`src/rtl/seq_address_stepper.sv`:
```
// -----------------------------------------------------------------------------
// seq_address_stepper
//
// Movement-sequence address controller. It sits directly downstream of
// nextAddressEnabler and walks the shared address of the position/time ROMs
// one step per `enabler` pulse. It supports start, stop, looping and an
// end-of-sequence DONE state. It also emits a `load_pos` strobe delayed to
// match ROM read latency, so the servo PWM stage latches a position only
// when the ROM data is valid.
//
// Parameters
//   ADDR_W   width of the ROM address (default 6)
//   ROM_LAT  ROM read latency in cycles, legal range 1..4 (default 1)
//
// Ports
//   CLK         system clock (50 MHz)
//   RST_N       asynchronous active-low reset (release synchronised upstream)
//   start       pulse: (re)start the sequence at address 0
//   stop        pulse: abort to IDLE; wins over start and enabler
//   loop_en     level: 1 = wrap to 0 after the last step, 0 = finish in DONE
//   enabler     pulse: advance one step (only honoured in RUN)
//   seq_last    last valid address of the sequence, sampled on every step
//   addr        current ROM address
//   running     high while in RUN
//   load_pos    one-cycle strobe, ROM_LAT cycles after each addr load
//   done        one-cycle pulse on entering DONE
//   wrap_count  completed loops, saturating at 255
//
// Build option
//   SEQ_WRAP_CNT_EN  when defined, the loop counter is built. When undefined,
//                    wrap_count is tied to 0 and nothing else changes.
// -----------------------------------------------------------------------------
`timescale 1ns/1ps

module seq_address_stepper #(
  parameter int ADDR_W  = 6,
  parameter int ROM_LAT = 1
) (
  input  logic              CLK,
  input  logic              RST_N,
  input  logic              start,
  input  logic              stop,
  input  logic              loop_en,
  input  logic              enabler,
  input  logic [ADDR_W-1:0] seq_last,
  output logic [ADDR_W-1:0] addr,
  output logic              running,
  output logic              load_pos,
  output logic              done,
  output logic [7:0]        wrap_count
);

  typedef enum logic [1:0] {
    S_IDLE = 2'd0,
    S_RUN  = 2'd1,
    S_DONE = 2'd2
  } state_t;

  state_t             state;
  // Bit 0 is loaded on the edge that loads addr. load_pos is one more
  // register behind the tail, which places the strobe in the cycle after
  // edge N+ROM_LAT.
  logic [ROM_LAT-1:0] load_pipe;

`ifdef SEQ_WRAP_CNT_EN
  logic [7:0] wrap_cnt_q;
  assign wrap_count = wrap_cnt_q;
`else
  assign wrap_count = 8'd0;
`endif

  // NOTE: sequential state uses non-blocking assignments only. Later
  // assignments in this block override the defaults written at its top,
  // which keeps the priority order (stop > start > enabler) readable.
  always_ff @(posedge CLK or negedge RST_N) begin
    // NOTE: the asynchronous reset clears every register here, including
    // the whole load pipeline, so no stale strobe can leak out after reset.
    if (!RST_N) begin
      state     <= S_IDLE;
      addr      <= '0;
      running   <= 1'b0;
      done      <= 1'b0;
      load_pos  <= 1'b0;
      load_pipe <= '0;
`ifdef SEQ_WRAP_CNT_EN
      wrap_cnt_q <= 8'd0;
`endif
    end else begin
      // Defaults: done is a pulse, and the load pipeline shifts with an
      // empty head unless a load is issued below.
      done     <= 1'b0;
      load_pos <= load_pipe[ROM_LAT-1];
      for (int i = ROM_LAT - 1; i > 0; i--) begin
        load_pipe[i] <= load_pipe[i-1];
      end
      load_pipe[0] <= 1'b0;

      if (stop) begin
        // Flush so a step already in flight never produces a strobe.
        state     <= S_IDLE;
        addr      <= '0;
        running   <= 1'b0;
        load_pos  <= 1'b0;
        load_pipe <= '0;
      end else if (start) begin
        // A same-cycle enabler is intentionally dropped on restart.
        state        <= S_RUN;
        running      <= 1'b1;
        addr         <= '0;
        load_pipe[0] <= 1'b1;
`ifdef SEQ_WRAP_CNT_EN
        wrap_cnt_q   <= 8'd0;
`endif
      end else if (state == S_RUN && enabler) begin
        if (addr != seq_last) begin
          // If seq_last was lowered below addr, this wraps naturally
          // at 2**ADDR_W. No error is flagged for that case.
          addr         <= addr + ADDR_W'(1);
          load_pipe[0] <= 1'b1;
        end else if (loop_en) begin
          addr         <= '0;
          load_pipe[0] <= 1'b1;
`ifdef SEQ_WRAP_CNT_EN
          if (wrap_cnt_q != 8'hFF) begin
            wrap_cnt_q <= wrap_cnt_q + 8'd1;
          end
`endif
        end else begin
          // End of sequence: addr holds on the last position.
          state   <= S_DONE;
          running <= 1'b0;
          done    <= 1'b1;
        end
      end
    end
  end

endmodule

```
`config.mk`:
```
export PLATFORM = ihp-sg13g2
export DESIGN_NAME = seq_address_stepper
export DESIGN_NICKNAME = d
export VERILOG_FILES = /design/src/rtl/seq_address_stepper.sv
export SDC_FILE = /design/constraint.sdc
export NUM_CORES = 1
export LEC_CHECK = 0
export BUFFER_PORTS_ARGS = -buffer_cell sg13g2_buf_4
export CAP_MARGIN = 20
export CORE_AREA = 18 18 81 84
export DETAILED_ROUTE_END_ITERATION = 6
export DIE_AREA = 0 0 99 102
export SLEW_MARGIN = 20
export SYNTH_ARGS = -nofsm -noshare
export SYNTH_HDL_FRONTEND = slang
export SYNTH_SLANG_ARGS = --single-unit
```
`constraint.sdc`:
```
create_clock -name CLK -period 1 [get_ports CLK]
set_input_delay 0 -clock CLK [delete_from_list [all_inputs] [get_ports CLK]]
set_output_delay 0 -clock CLK [all_outputs]
set_load 0.01 [all_outputs]
```
# --- Word level (Yosys, flattened, before mapping) ---
# Cells that the tools add are included.
word_totals:
  output_inout_bits: 17
  in_bits: 12
  reg_bits: 12
classes:
  mux: 26
  reduce_logical: 5
  eq_ne: 4
  n_addsub: 1
ops:
  columns: ["cell", "count"]
  rows:
  - ["$mux 6", 5]
  - ["$mux 1", 16]
  - ["$mux 2", 5]
  - ["$add 6x1->6 const B", 1]
  - ["$ne 3x3->1 const B", 2]
  - ["$ne 6x6->1", 1]
  - ["$reduce_bool 4->1", 1]
  - ["$reduce_and 3->1", 1]
  - ["$reduce_bool 3->1", 1]
  - ["$eq 2x1->1 const B", 1]
  - ["$reduce_and 2->1", 1]
  - ["$logic_and 1x1->1", 1]

# --- Logic depth before layout (Yosys ltp) ---
# Gate-level depths: netlist (run 1).
depth:
  ltp_word: 5
  depth_mapped: 6
  mapped_depth_nobuf: 5

# --- Worst setup path after synthesis (run 1) ---
# No wires, ideal clock.
synth_path:
  path_kind: "register -> register"
  startpoint: "register addr[2]"
  endpoint: "register addr[3]"
  arrival_ns: 0.909
  period_less_slack_ns: 1.027
  stages_incl_launch_ff: 6
  path_slack_ns: -0.027
  n_path_buf: 0
  required_time_ns: 0.883
  path_cell_list: "dfrbpq_1 -> xor2_1 -> nor4_2 -> a21o_2 -> and2_2 -> a21o_1"
synth_between:
  elab_chain_len: 5
  word_cells_on_any_way: 8
synth_rtl:
  columns: ["item", "line", "text"]
  rows:
  - ["from (decl)", "46", "output logic [ADDR_W-1:0] addr,"]
  - ["from (signal assigned)", "118", "addr <= addr + ADDR_W'(1);"]
  - ["$add 6x1->6 / $ne 6x6->1 (equally long branches)", "118, 115", null]
  - ["$mux 6", "115", "if (addr != seq_last) begin"]
  - ["$mux 6", "114", "end else if (state == S_RUN && enabler) begin"]
  - ["$mux 6", "105", "end else if (start) begin"]
  - ["$mux 6", "98", "if (stop) begin"]
# Parallel ways exist; a longest one is shown, timed or not. The select of a mux whose other input is x is not followed.
# A chain may end at the register's enable or synchronous reset.

# --- Worst setup path after layout (run 1) ---
# Ends and elaborated chain as after synthesis.

==> summary.txt, run 1 <==
Status
  • Status: complete, but fails checks
  • Failing checks: negative setup slack

Synth
  • Number of distinct library cells after synthesis: 25
  • Yosys synthesis warning count: 1
  • Cell Area, Synth: 1214 µm²
  • Cells after Synth: 79
  • Seq/Total Area, Yosys: 0.4440
  • Synthesized area per cell: 15.36 µm²
  • Cell taking the most area after synthesis: dfrbpq_1
  • Yosys top cell area share: 0.4440
  • Commonest register cell after synthesis: dfrbpq_1
  • Synthesized flop and latch total: 11
  • Synth area leaders: dfrbpq_1 (44%), buf_1 (6.0%), xor2_1 (4.8%)

Timing
  • Actual slew at the worst max-slew pin: 263.6 ps
  • Period utilisation layout: 1.022
  • Fmax: 0.9789 GHz
  • Max_slew headroom: 0.8949
  • Final setup margin: -21.51 ps
  • Setup repair after global routing missed its margin: true
  • Final setup fails: 5
  • Fin. Hold Viols: 0
  • Clk_skew: 4.931 ps
  • Worst hold slack: 21.23 ps
  • Max-fanout violation count: 0
  • Min Tclk post-route: 1022 ps
  • Max-slew violations: 0

Floorplan
  • Die width: 99 µm
  • Die area: 10100 µm²
  • N_taps: 0
  • Initial Utilization: 0.3027
  • Core area: 4010 µm²
  • Die Ht: 102 µm
  • I/O pins: 29
  • Cell Rows: 17

Setup path
  • Worst EP required: 1060 ps
  • CP max FO: 4
  • Critical Path End Type: flop
  • Setup crit start: addr[2]
  • CP Launch Type: flop
  • CP Class: flop to flop
  • Worst EP arrival: 1080 ps
  • Crit Reg-Reg Startpoint: addr[2]

Clock network
  • Clk slew on worst S/H paths: 70 ps
  • CTS tree: done
  • CTS Buf Count: 3
  • Maximum buffer depth of the clock tree: 2
  • Clk Latency, worst-skew pair: 170 ps
  • Clock Root Buffer: buf_2
  • Htree depth: 1
  • CTS Sinks: 11

Place
  • DP Cell Count: 111
  • Final GP Congestion: 0.4697
  • Post-DP HPWL: 2242 µm
  • I/O Buffers: 20
  • Setup WS pre-CTS: 13.71 ps

Final layout
  • Share of cells above drive strength 1: 0.3162
  • Diode count: 0
  • Fin cells: 117
  • Fin nets: 130
  • Area Overhead vs Synth: 39.61%
  • Final core occ: 0.4226

GRT
  • GR peak layer: Metal2
  • Metal2 usage: 0.1072
  • Tot GR Track Use: 0.04015
  • Vias in the first global route: 658
  • GR Overflow Total: 0
  • Global routing usage on Metal3: 0.05760
  • Metal4 Usage GRT: 0.0009403
  • Initial antenna violation count: 0
  • Largest net degree at the start of global routing: 9
  • First-pass GRT wire length: 4341 µm

Power
  • Power Density: 510.8 nW/µm²
  • Final Power: 865.6 µW
  • Maximum vdd drop: 3.777 mV
  • Pleak: 0.1533 µW

Detailed routing
  • Vias post-DR: 623
  • DR pass1 iterations: 4
  • WL final: 2662 µm
  • Metal3 Wirelength: 1087 µm
  • Per-cell routed wire length: 22.75 µm
  • Metal2 Wirelength: 1521 µm
  • Final ANT Viol Nets: 0
  • Drt drc: 0
  • Metal4 WL: 54 µm
  • Starting DRC count in detailed routing: 53
  • Post-DR vias/cell: 5.325

Run
  • Max cap viols: 0

Min path
  • Min-Delay Path Class: input port to asynchronous set/reset pin
synth_stat cells, drive strengths merged, types with 3 or more instances:
cell type  number
a21o            5
nand3b          3
nand3           6
nor4            3
inv             5
nand2           4
xor2            4
dfrbpq         11
a21oi           6
nor2            3
and2            3
buf            10
or4             3
sequential cells by signal, summed over array words and instances, names as in the netlist:
| register | flops |
|---|---|
| state | 2 |
| addr | 6 |
| load_pipe | 1 |
| done | 1 |
| load_pos | 1 |
where the power goes:
group          internal, µW  switching (µW)
registers               601            2.37
logic                  56.8            51.1
clock network          63.0            91.3
worst paths after layout:
path,slack [ps],depth (start not counted),endpoint
worst min-delay path,20,1,addr[1]
worst max-delay path,-20,5,addr[3]
min in group CLK,30,3,state[0]
worst min register to register,270,1,load_pos
max in group asynchronous,700,2,addr[4]
worst max register to register,-20,5,addr[3]
cells by family after synthesis:
family / after synthesis / share of synthesized area
DFF: 11 / 0.4440
buffers and inverters: 15 / 0.08221
and+or+nand+nor: 32 / 0.2736
xor gates and xnor gates: 6 / 0.07175
other: 1 / 0.005979
AOI/OAI and AO/OA: 14 / 0.1225
critical path, cell delays in order, from the launching register on:
cell and delay (ps):
dfrbpq_2 220, xor2_1 120, nor4_2 180, a21o_2 170
and2_2 120, a21o_1 110
stage by stage:
step,TNS (ps),area (µm²)
floorplan,0,1270
global placement,0,1598
detailed placement,0,1598
CTS,-6.554,1673
global route,-646.4,1695
finish,-76.19,1695
final cells by class:
class,count,area [µm²]
Fill cell,258,2315
Multi-Input combinational cell,52,575.2
Sequential cell,11,547.9
Timing Repair Buffer,37,453.6
Tie cell,8,58.06
Clock buffer,3,27.22
Inverter,5,27.22
Clock inverter,1,5.443
layer usage:
metal,up-vias,part of all wire
Metal1,342,-
Metal2,273,0.57
Metal3,8,0.41
Metal4,0,0.020
Metal5,-,0
cell usage in the layout, fill, tap and decap left out:
master	n
a21o_1	4
buf_1	11
inv_1	6
buf_4	20
a22oi_1	1
a21oi_2	1
dfrbpq_1	6
nor3_1	1
nand3b_1	3
tielo	8
nor4_1	2
nor2b_1	1
and2_1	1
dfrbpq_2	5
nor4_2	1
nand3_1	6
or2_1	2
o21ai_1	2
xnor2_1	2
dlygate4sd3_1	2
buf_8	1
or4_1	3
a21oi_1	5
and3_1	2
nor2_1	3
xor2_1	4
buf_2	6
and2_2	2
nand2_1	4
a21o_2	1
nand4_1	1
timing repair:
item | 4_1_cts | 5_1_grt
setup buffers | 1 | 0
gates resized for setup | 1 | 7
endpoints found under the setup margin | 5 | 10
hold endpoints to repair | 4 | 0
hold buffers | 2 | 0
pin swaps | 1 | 3
No activity file was read; power rests on OpenSTA's default activity.
==> run 2, diff against run 1 <==
--- a/config.mk
+++ b/config.mk
@@ -5,11 +5,11 @@
 export SDC_FILE = /design/constraint.sdc
 export NUM_CORES = 1
 export LEC_CHECK = 0
-export BUFFER_PORTS_ARGS = -buffer_cell sg13g2_buf_4
 export CAP_MARGIN = 20
 export CORE_AREA = 18 18 81 84
 export DETAILED_ROUTE_END_ITERATION = 6
 export DIE_AREA = 0 0 99 102
+export DONT_BUFFER_PORTS = 1
 export SLEW_MARGIN = 20
 export SYNTH_ARGS = -nofsm -noshare
 export SYNTH_HDL_FRONTEND = slang
==> run 2 against run 1 <==
Against the previous run:
- highest routed layer unchanged
- final area fell by 12%
- largest power group unchanged
- sequential power barely moved
- critical endpoint is now addr[5]
- power fell by 2.0%
- register-to-register slack barely moved
- critical path depth rose by 1
- sequential cell count did not move
- the flow still finishes with violations (negative setup slack)
- first-iteration DRC count rose by 9.4%
==> summary.txt, run 2 (synthesized netlist as in run 1, its figures left out) <==
Detailed routing
  • Starting DRC count in detailed routing: 58 (+9.4%)
  • Drt drc: 0 (unchanged)
  • Per-cell routed wire length: 26.59 µm (+17%)
  • WL final: 2739 µm (+2.9%)
  • Post-DR vias/cell: 5.621 (+5.6%)
  • Final ANT Viol Nets: 0 (unchanged)
  • Vias post-DR: 579 (-7.1%)
  • DR pass1 iterations: 4 (unchanged)

Timing
  • Max-slew violations: 0 (unchanged)
  • Max_slew headroom: 0.9011 (+0.006250)
  • Period utilisation layout: 1.019 (-0.002038)
  • Fin. Hold Viols: 0 (unchanged)
  • Actual slew at the worst max-slew pin: 247.9 ps (-15.67 ps)
  • Clk_skew: 5.469 ps (+0.5379 ps)
  • Sum Neg Setup Slack: -58.93 ps (+17.25 ps)
  • Final setup fails: 5 (unchanged)
  • Setup repair after global routing missed its margin: true
  • Final setup margin: -19.47 ps (+2.038 ps)
  • Worst hold slack: 5.996 ps (-15.24 ps)
  • Fmax: 0.9809 GHz (+0.20%)
  • Max-fanout violation count: 0 (unchanged)
  • Min Tclk post-route: 1019 ps (-2.038 ps)

Setup path
  • Largest stage delay, worst path: 210 ps (about the same)
  • Slowest cell on the critical path: dfrbpq_2
  • WP buf/inv: 1 (+1)
  • Crit Reg-Reg Startpoint: addr[0]
  • CP max FO: 4 (unchanged)
  • CP Class: flop to flop
  • Worst reg-to-reg path cell count: 6 (+1)
  • Worst EP arrival: 1090 ps (about the same)
  • Critical Path End Type: flop
  • CP Launch Type: flop
  • Worst EP required: 1070 ps (about the same)
  • Cell family with most CP delay: simple AND/OR/NAND/NOR gates
  • R2R Path End: addr[5]
  • Flop-to-flop setup slack: -20 ps (about the same)
  • Worst-path cell chain: xor2_1, nor4_2, buf_2, and2_2, a21oi_2, a21o_1
  • Setup crit start: addr[0]

Floorplan
  • Core area: 4010 µm² (unchanged)
  • Die area: 10100 µm² (unchanged)
  • Die width: 99 µm (unchanged)
  • Initial Utilization: 0.3027 (unchanged)
  • I/O pins: 29 (unchanged)
  • N_taps: 0 (unchanged)
  • Die Ht: 102 µm (unchanged)
  • Cell Rows: 17 (unchanged)

GRT
  • Tot GR Track Use: 0.03942 (-0.0007301)
  • Initial antenna violation count: 0 (unchanged)
  • GR Overflow Total: 0 (unchanged)
  • Largest net degree at the start of global routing: 12 (+3)
  • Vias in the first global route: 578 (-12%)
  • First-pass GRT wire length: 4190 µm (-3.5%)

Min path
  • Hold_sp: loop_en
  • Hold path cells: 3
  • Min-Delay Path Class: input port to flop
  • Hold path endpoint: state[1]

Power
  • Final Power: 848.3 µW (-2.0%)
  • Maximum vdd drop: 2.370 mV (-37%)
  • Pleak: 0.1615 µW (+5.4%)
  • Power Density: 570.9 nW/µm² (+12%)

Final layout
  • Fin nets: 116 (-11%)
  • Commonest non-fill, non-tap cells in the layout: buf_1 (15), tielo (8), buf_2 (7)
  • Cell area after layout: 1486 µm² (-12%)
  • Most flop-heavy register: addr
  • Area Overhead vs Synth: 22.42%
  • Share of cells above drive strength 1: 0.2233 (-0.09294)
  • Max reg flops: 6 (unchanged)
  • Diode count: 0 (unchanged)
  • Commonest non-fill, non-tap cell in the layout: buf_1
  • Largest registers: addr x6, state x2

Clock network
  • CTS tree: done
  • Maximum buffer depth of the clock tree: 2 (unchanged)
  • CTS Sinks: 11 (unchanged)
  • CTS Buf Count: 3 (unchanged)
  • Clk slew on worst S/H paths: 70 ps (about the same)
  • Clk Latency, worst-skew pair: 180 ps (about the same)
  • Htree depth: 1 (unchanged)
  • Clock Root Buffer: buf_2

Place
  • Final GP Congestion: 0.4620 (-1.6%)
  • Setup WS pre-CTS: -15.36 ps (-29.07 ps)
  • I/O Buffers: 0 (-100%)
  • Placed Area: 1295 µm² (-19%)
  • Post-DP HPWL: 2016 µm (-10%)

Status
  • Failing checks: negative setup slack
  • Status: complete, but fails checks

Run
  • Max cap viols: 0 (unchanged)
-- run 2: final cells by class --
class                      instances  area (µm²)
clock buffer                       3       27.22
fill                             270        2524
clock inverter                     1       5.443
inverter                           5       27.22
timing repair buffer              23       210.5
multi-input combinational         52       609.6
sequential                        11       547.9
tie                                8       58.06
-- run 2: what timing repair did --
| item | in CTS | in global routing |
|---|---|---|
| gates cloned | 0 | 0 |
| pin swaps | 2 | 1 |
| setup endpoints to repair | 3 | 10 |
| gates resized for setup | 5 | 7 |
| setup buffers | 4 | 1 |
| endpoints found under the hold margin | 15 | 0 |
| hold buffers | 4 | 0 |
-- run 2: worst max-delay path by stage --
stage	to	slack, ps	depth (start not counted)
floorplan	addr[3]	20	5
global placement	addr[5]	10	5
detailed placement	addr[5]	-20	5
CTS	addr[4]	-30	5
global route	state[0]	-90	6
finish	addr[5]	-20	6
-- run 2: metrics by stage --
stage / instances / utilization
after floorplan: 86 / -
after global placement: 89 / 0.3231
after detailed placement: 89 / 0.3231
after CTS: 101 / 0.3575
after global routing: 103 / 0.3706
final: 103 / 0.3706
-- run 2: worst min-delay path: stages --
cell and delay [ps]:
nor2_1 20, nand3_1 60, a21oi_1 70
-- run 2: routing by layer --
layer,track usage,vias up,wire [µm]
Metal4,0,0,62
Metal2,0.1110,256,1636
Metal5,0,-,0
Metal3,0.05277,10,1039
Metal1,-,313,-
-- run 2: report_power, final --
group	total, µW	switching [µW]	internal, µW
clock network	167	104	63.3
logic	78.5	45.7	32.8
registers	603	2.95	600
==> run 3, diff against run 2 <==
--- a/config.mk
+++ b/config.mk
@@ -5,6 +5,7 @@
 export SDC_FILE = /design/constraint.sdc
 export NUM_CORES = 1
 export LEC_CHECK = 0
+export ABC_AREA = 1
 export CAP_MARGIN = 20
 export CORE_AREA = 18 18 81 84
 export DETAILED_ROUTE_END_ITERATION = 6
==> run 3 against run 2 <==
Against the previous run:
- the flow now finishes without violations
- count of clock-buffer cells in the layout stayed put
- maximum frequency is 2.7% higher
- sequential cell count stayed put
- final area is 3.7% lower
- die area stayed put
- sequential share of layout area is 1.4 points higher
- register-to-register slack better by 30 ps
- clock skew is 2.6 ps higher
- setup slack better by 26 ps
- synthesized cell count is 10% higher
==> summary.txt, run 3 <==
Floorplan
  • Cell Rows: 17 (unchanged)
  • Initial Utilization: 0.3014 (-0.001358)
  • N_taps: 0 (unchanged)
  • Die area: 10100 µm² (unchanged)
  • Die Ht: 102 µm (unchanged)
  • I/O pins: 29 (unchanged)
  • Die width: 99 µm (unchanged)
  • Core area: 4010 µm² (unchanged)

Timing
  • Max-slew violations: 0 (unchanged)
  • Max-fanout violation count: 0 (unchanged)
  • Clk_skew: 8.091 ps (+2.622 ps)
  • Actual slew at the worst max-slew pin: 240.3 ps (-7.638 ps)
  • Final setup fails: 0 (-5)
  • Worst hold slack: 60.68 ps (+54.69 ps)
  • Min Tclk post-route: 993.1 ps (-26.40 ps)
  • Period utilisation layout: 0.9931 (-0.02640)
  • Max_slew headroom: 0.9042 (+0.003046)
  • Fmax: 1.007 GHz (+2.7%)
  • Setup repair after global routing missed its margin: true
  • Fin. Hold Viols: 0 (unchanged)

Synth
  • Synthesized area per cell: 13.89 µm² (-9.6%)
  • Cell Area, Synth: 1208 µm² (-0.45%)
  • Cells after Synth: 87 (+10%)
  • Yosys synthesis warning count: 1 (unchanged)
  • Most common cell in the netlist: nand2_1
  • Leading cell types by count after synthesis: nand2_1 (17), dfrbpq_1 (11), nor2_1 (10)
  • Yosys top cell area share: 0.4459 (+0.001986)
  • Seq/Total Area, Yosys: 0.4459 (+0.001986)
  • Commonest register cell after synthesis: dfrbpq_1
  • Number of distinct library cells after synthesis: 18 (-28%)
  • Cell taking the most area after synthesis: dfrbpq_1
  • Synth area leaders: dfrbpq_1 (45%), nand2_1 (10%), nand3_1 (6.8%)
  • Synthesized flop and latch total: 11 (unchanged)

Detailed routing
  • Vias post-DR: 548 (-5.4%)
  • Starting DRC count in detailed routing: 39 (-33%)
  • Final ANT Viol Nets: 0 (unchanged)
  • WL final: 2482 µm (-9.4%)
  • Drt drc: 0 (unchanged)
  • Post-DR vias/cell: 5.170 (-8.0%)
  • DR pass1 iterations: 4 (unchanged)
  • Per-cell routed wire length: 23.42 µm (-12%)

Final layout
  • Largest registers: addr x6, state x2
  • Max reg flops: 6 (unchanged)
  • Share of cells above drive strength 1: 0.2075 (-0.01575)
  • Most flop-heavy register: addr
  • Fillers: 272 (+0.74%)
  • Commonest non-fill, non-tap cells in the layout: nand2_1 (17), nand3_1 (9), buf_1 (9), tielo (8), nor2_1 (7)
  • Diode count: 0 (unchanged)
  • Final core occ: 0.3570 (-0.01357)
  • Commonest non-fill, non-tap cell in the layout: nand2_1
  • Area Overhead vs Synth: 18.47%
  • Fin nets: 119 (+2.6%)

Power
  • Power Density: 604.3 nW/µm² (+5.8%)
  • Maximum vdd drop: 4.703 mV (+98%)
  • Pleak: 0.1647 µW (+2.0%)

Setup path
  • Slowest cell on the critical path: dfrbpq_2
  • CP Class: flop to flop
  • Flop-to-flop setup slack: 7 ps (+30 ps)
  • R2R Path End: load_pipe
  • Crit Reg-Reg Startpoint: addr[1]
  • Worst EP arrival: 1050 ps (-40 ps)
  • Worst-path cell chain: xnor2_1, nand2_2, nor2_2, nand3_1, nand2_2, buf_2, buf_2, a21oi_2
  • Largest stage delay, worst path: 220 ps (about the same)
  • Critical Path End Type: flop
  • Worst reg-to-reg path cell count: 8 (+2)
  • Worst EP required: 1060 ps (about the same)
  • CP max FO: 3 (-1)
  • CP Launch Type: flop

Place
  • Post-DP HPWL: 1880 µm (-6.7%)
  • I/O Buffers: 0 (unchanged)
  • Final GP Congestion: 0.4853 (+5.0%)

Clock network
  • CTS Sinks: 11 (unchanged)
  • CTS Buf Count: 3 (unchanged)
  • Htree depth: 1 (unchanged)
  • Clk slew on worst S/H paths: 70 ps (about the same)
  • Maximum buffer depth of the clock tree: 2 (unchanged)
  • Clk Latency, worst-skew pair: 170 ps (about the same)
  • CTS tree: done
  • Clock Root Buffer: buf_2

Run
  • Max cap viols: 0 (unchanged)

Status
  • Status: completed

Min path
  • Hold_sp: enabler
  • Hold path cells: 3 (unchanged)
  • Min-Delay Path Class: input port to flop
  • Hold path endpoint: done

GRT
  • Initial antenna violation count: 0 (unchanged)
  • Tot GR Track Use: 0.03577 (-0.003650)
  • First-pass GRT wire length: 3751 µm (-10%)
  • Vias in the first global route: 577 (-0.17%)
  • Largest net degree at the start of global routing: 12 (unchanged)
  • GR Overflow Total: 0 (unchanged)
## run 3: cell types whose count changed in the layout (fill, tap and decap cells not counted), sizes merged, moves of 5 or more
cell / change
nand2: +16
buf: -7
a21o: -5
nor2: +9
## run 3: worst max path at each step
| stage | startpoint | to | slack, ps |
|---|---|---|---|
| finish | addr[1] | load_pipe | 7 |
| global route | addr[1] | addr[4] | -70 |
| CTS | addr[2] | addr[5] | 8 |
| detailed placement | addr[3] | addr[3] | -20 |
| global placement | addr[3] | addr[4] | -10 |
| floorplan | addr[0] | addr[0] | 60 |
## run 3: final cells by class
class	count	area, µm²	share of cell area
Timing Repair Buffer	16	172.4	0.1204
Clock inverter	1	5.443	0.003802
Inverter	6	34.47	0.02408
Clock buffer	3	27.22	0.01901
Sequential cell	11	547.9	0.3828
Multi-Input combinational cell	61	586.1	0.4094
Tie cell	8	58.06	0.04056
## run 3: kinds of logic after synthesis
| kind of cell | share of synthesized area |
|---|---|
| xor gates and xnor gates | 0.09610 |
| buffers and inverters | 0.07658 |
| other | 0.006006 |
| and+or+nand+nor | 0.3529 |
| AOI/OAI and AO/OA | 0.02252 |
| DFF | 0.4459 |
## run 3: metal layers
layer	GRT usage	vias to the layer above	routed length [µm]	part of all wire
Metal1	-	302	-	-
Metal2	0.09450	242	1426	0.57
Metal3	0.05277	4	1041	0.42
Metal4	0	0	13	0.0052
Metal5	0	-	0	0
## run 3: metrics by stage
step                      cells  area (µm²)  TNS, ps  setup WS (ps)  total power, µW
final                       106        1432        0          6.932            865.0
after global placement       94        1259   -27.79         -9.852            681.9
after CTS                   104        1390        0          8.151            862.3
after global routing        106        1432   -434.9         -69.09            897.8
after detailed placement     94        1259   -56.08         -15.88            683.7
after floorplan              94        1259        0          55.22            673.8
## run 3: repair_timing
action / CTS / global route
endpoints found under the hold margin: 16 / 0
resized for setup: 0 / 10
setup buffers: 2 / 1
cloned: 0 / 0
setup endpoints to repair: 6 / 8
hold buffers: 4 / 0
pin swaps: 0 / 5
## run 3: worst max-delay path, delay by kind of cell (launching register included)
kind / cells / cell delay, ps
compound gates: 1 / 40
xor+xnor: 1 / 100
buf+inv: 2 / 160
flops: 1 / 220
simple gates: 4 / 360
## run 3: where the power goes
part	switching, µW	internal (µW)	total, µW
sequential	7.20	605	612
clock	99.8	63.2	163
combinational	51.7	37.7	89.5
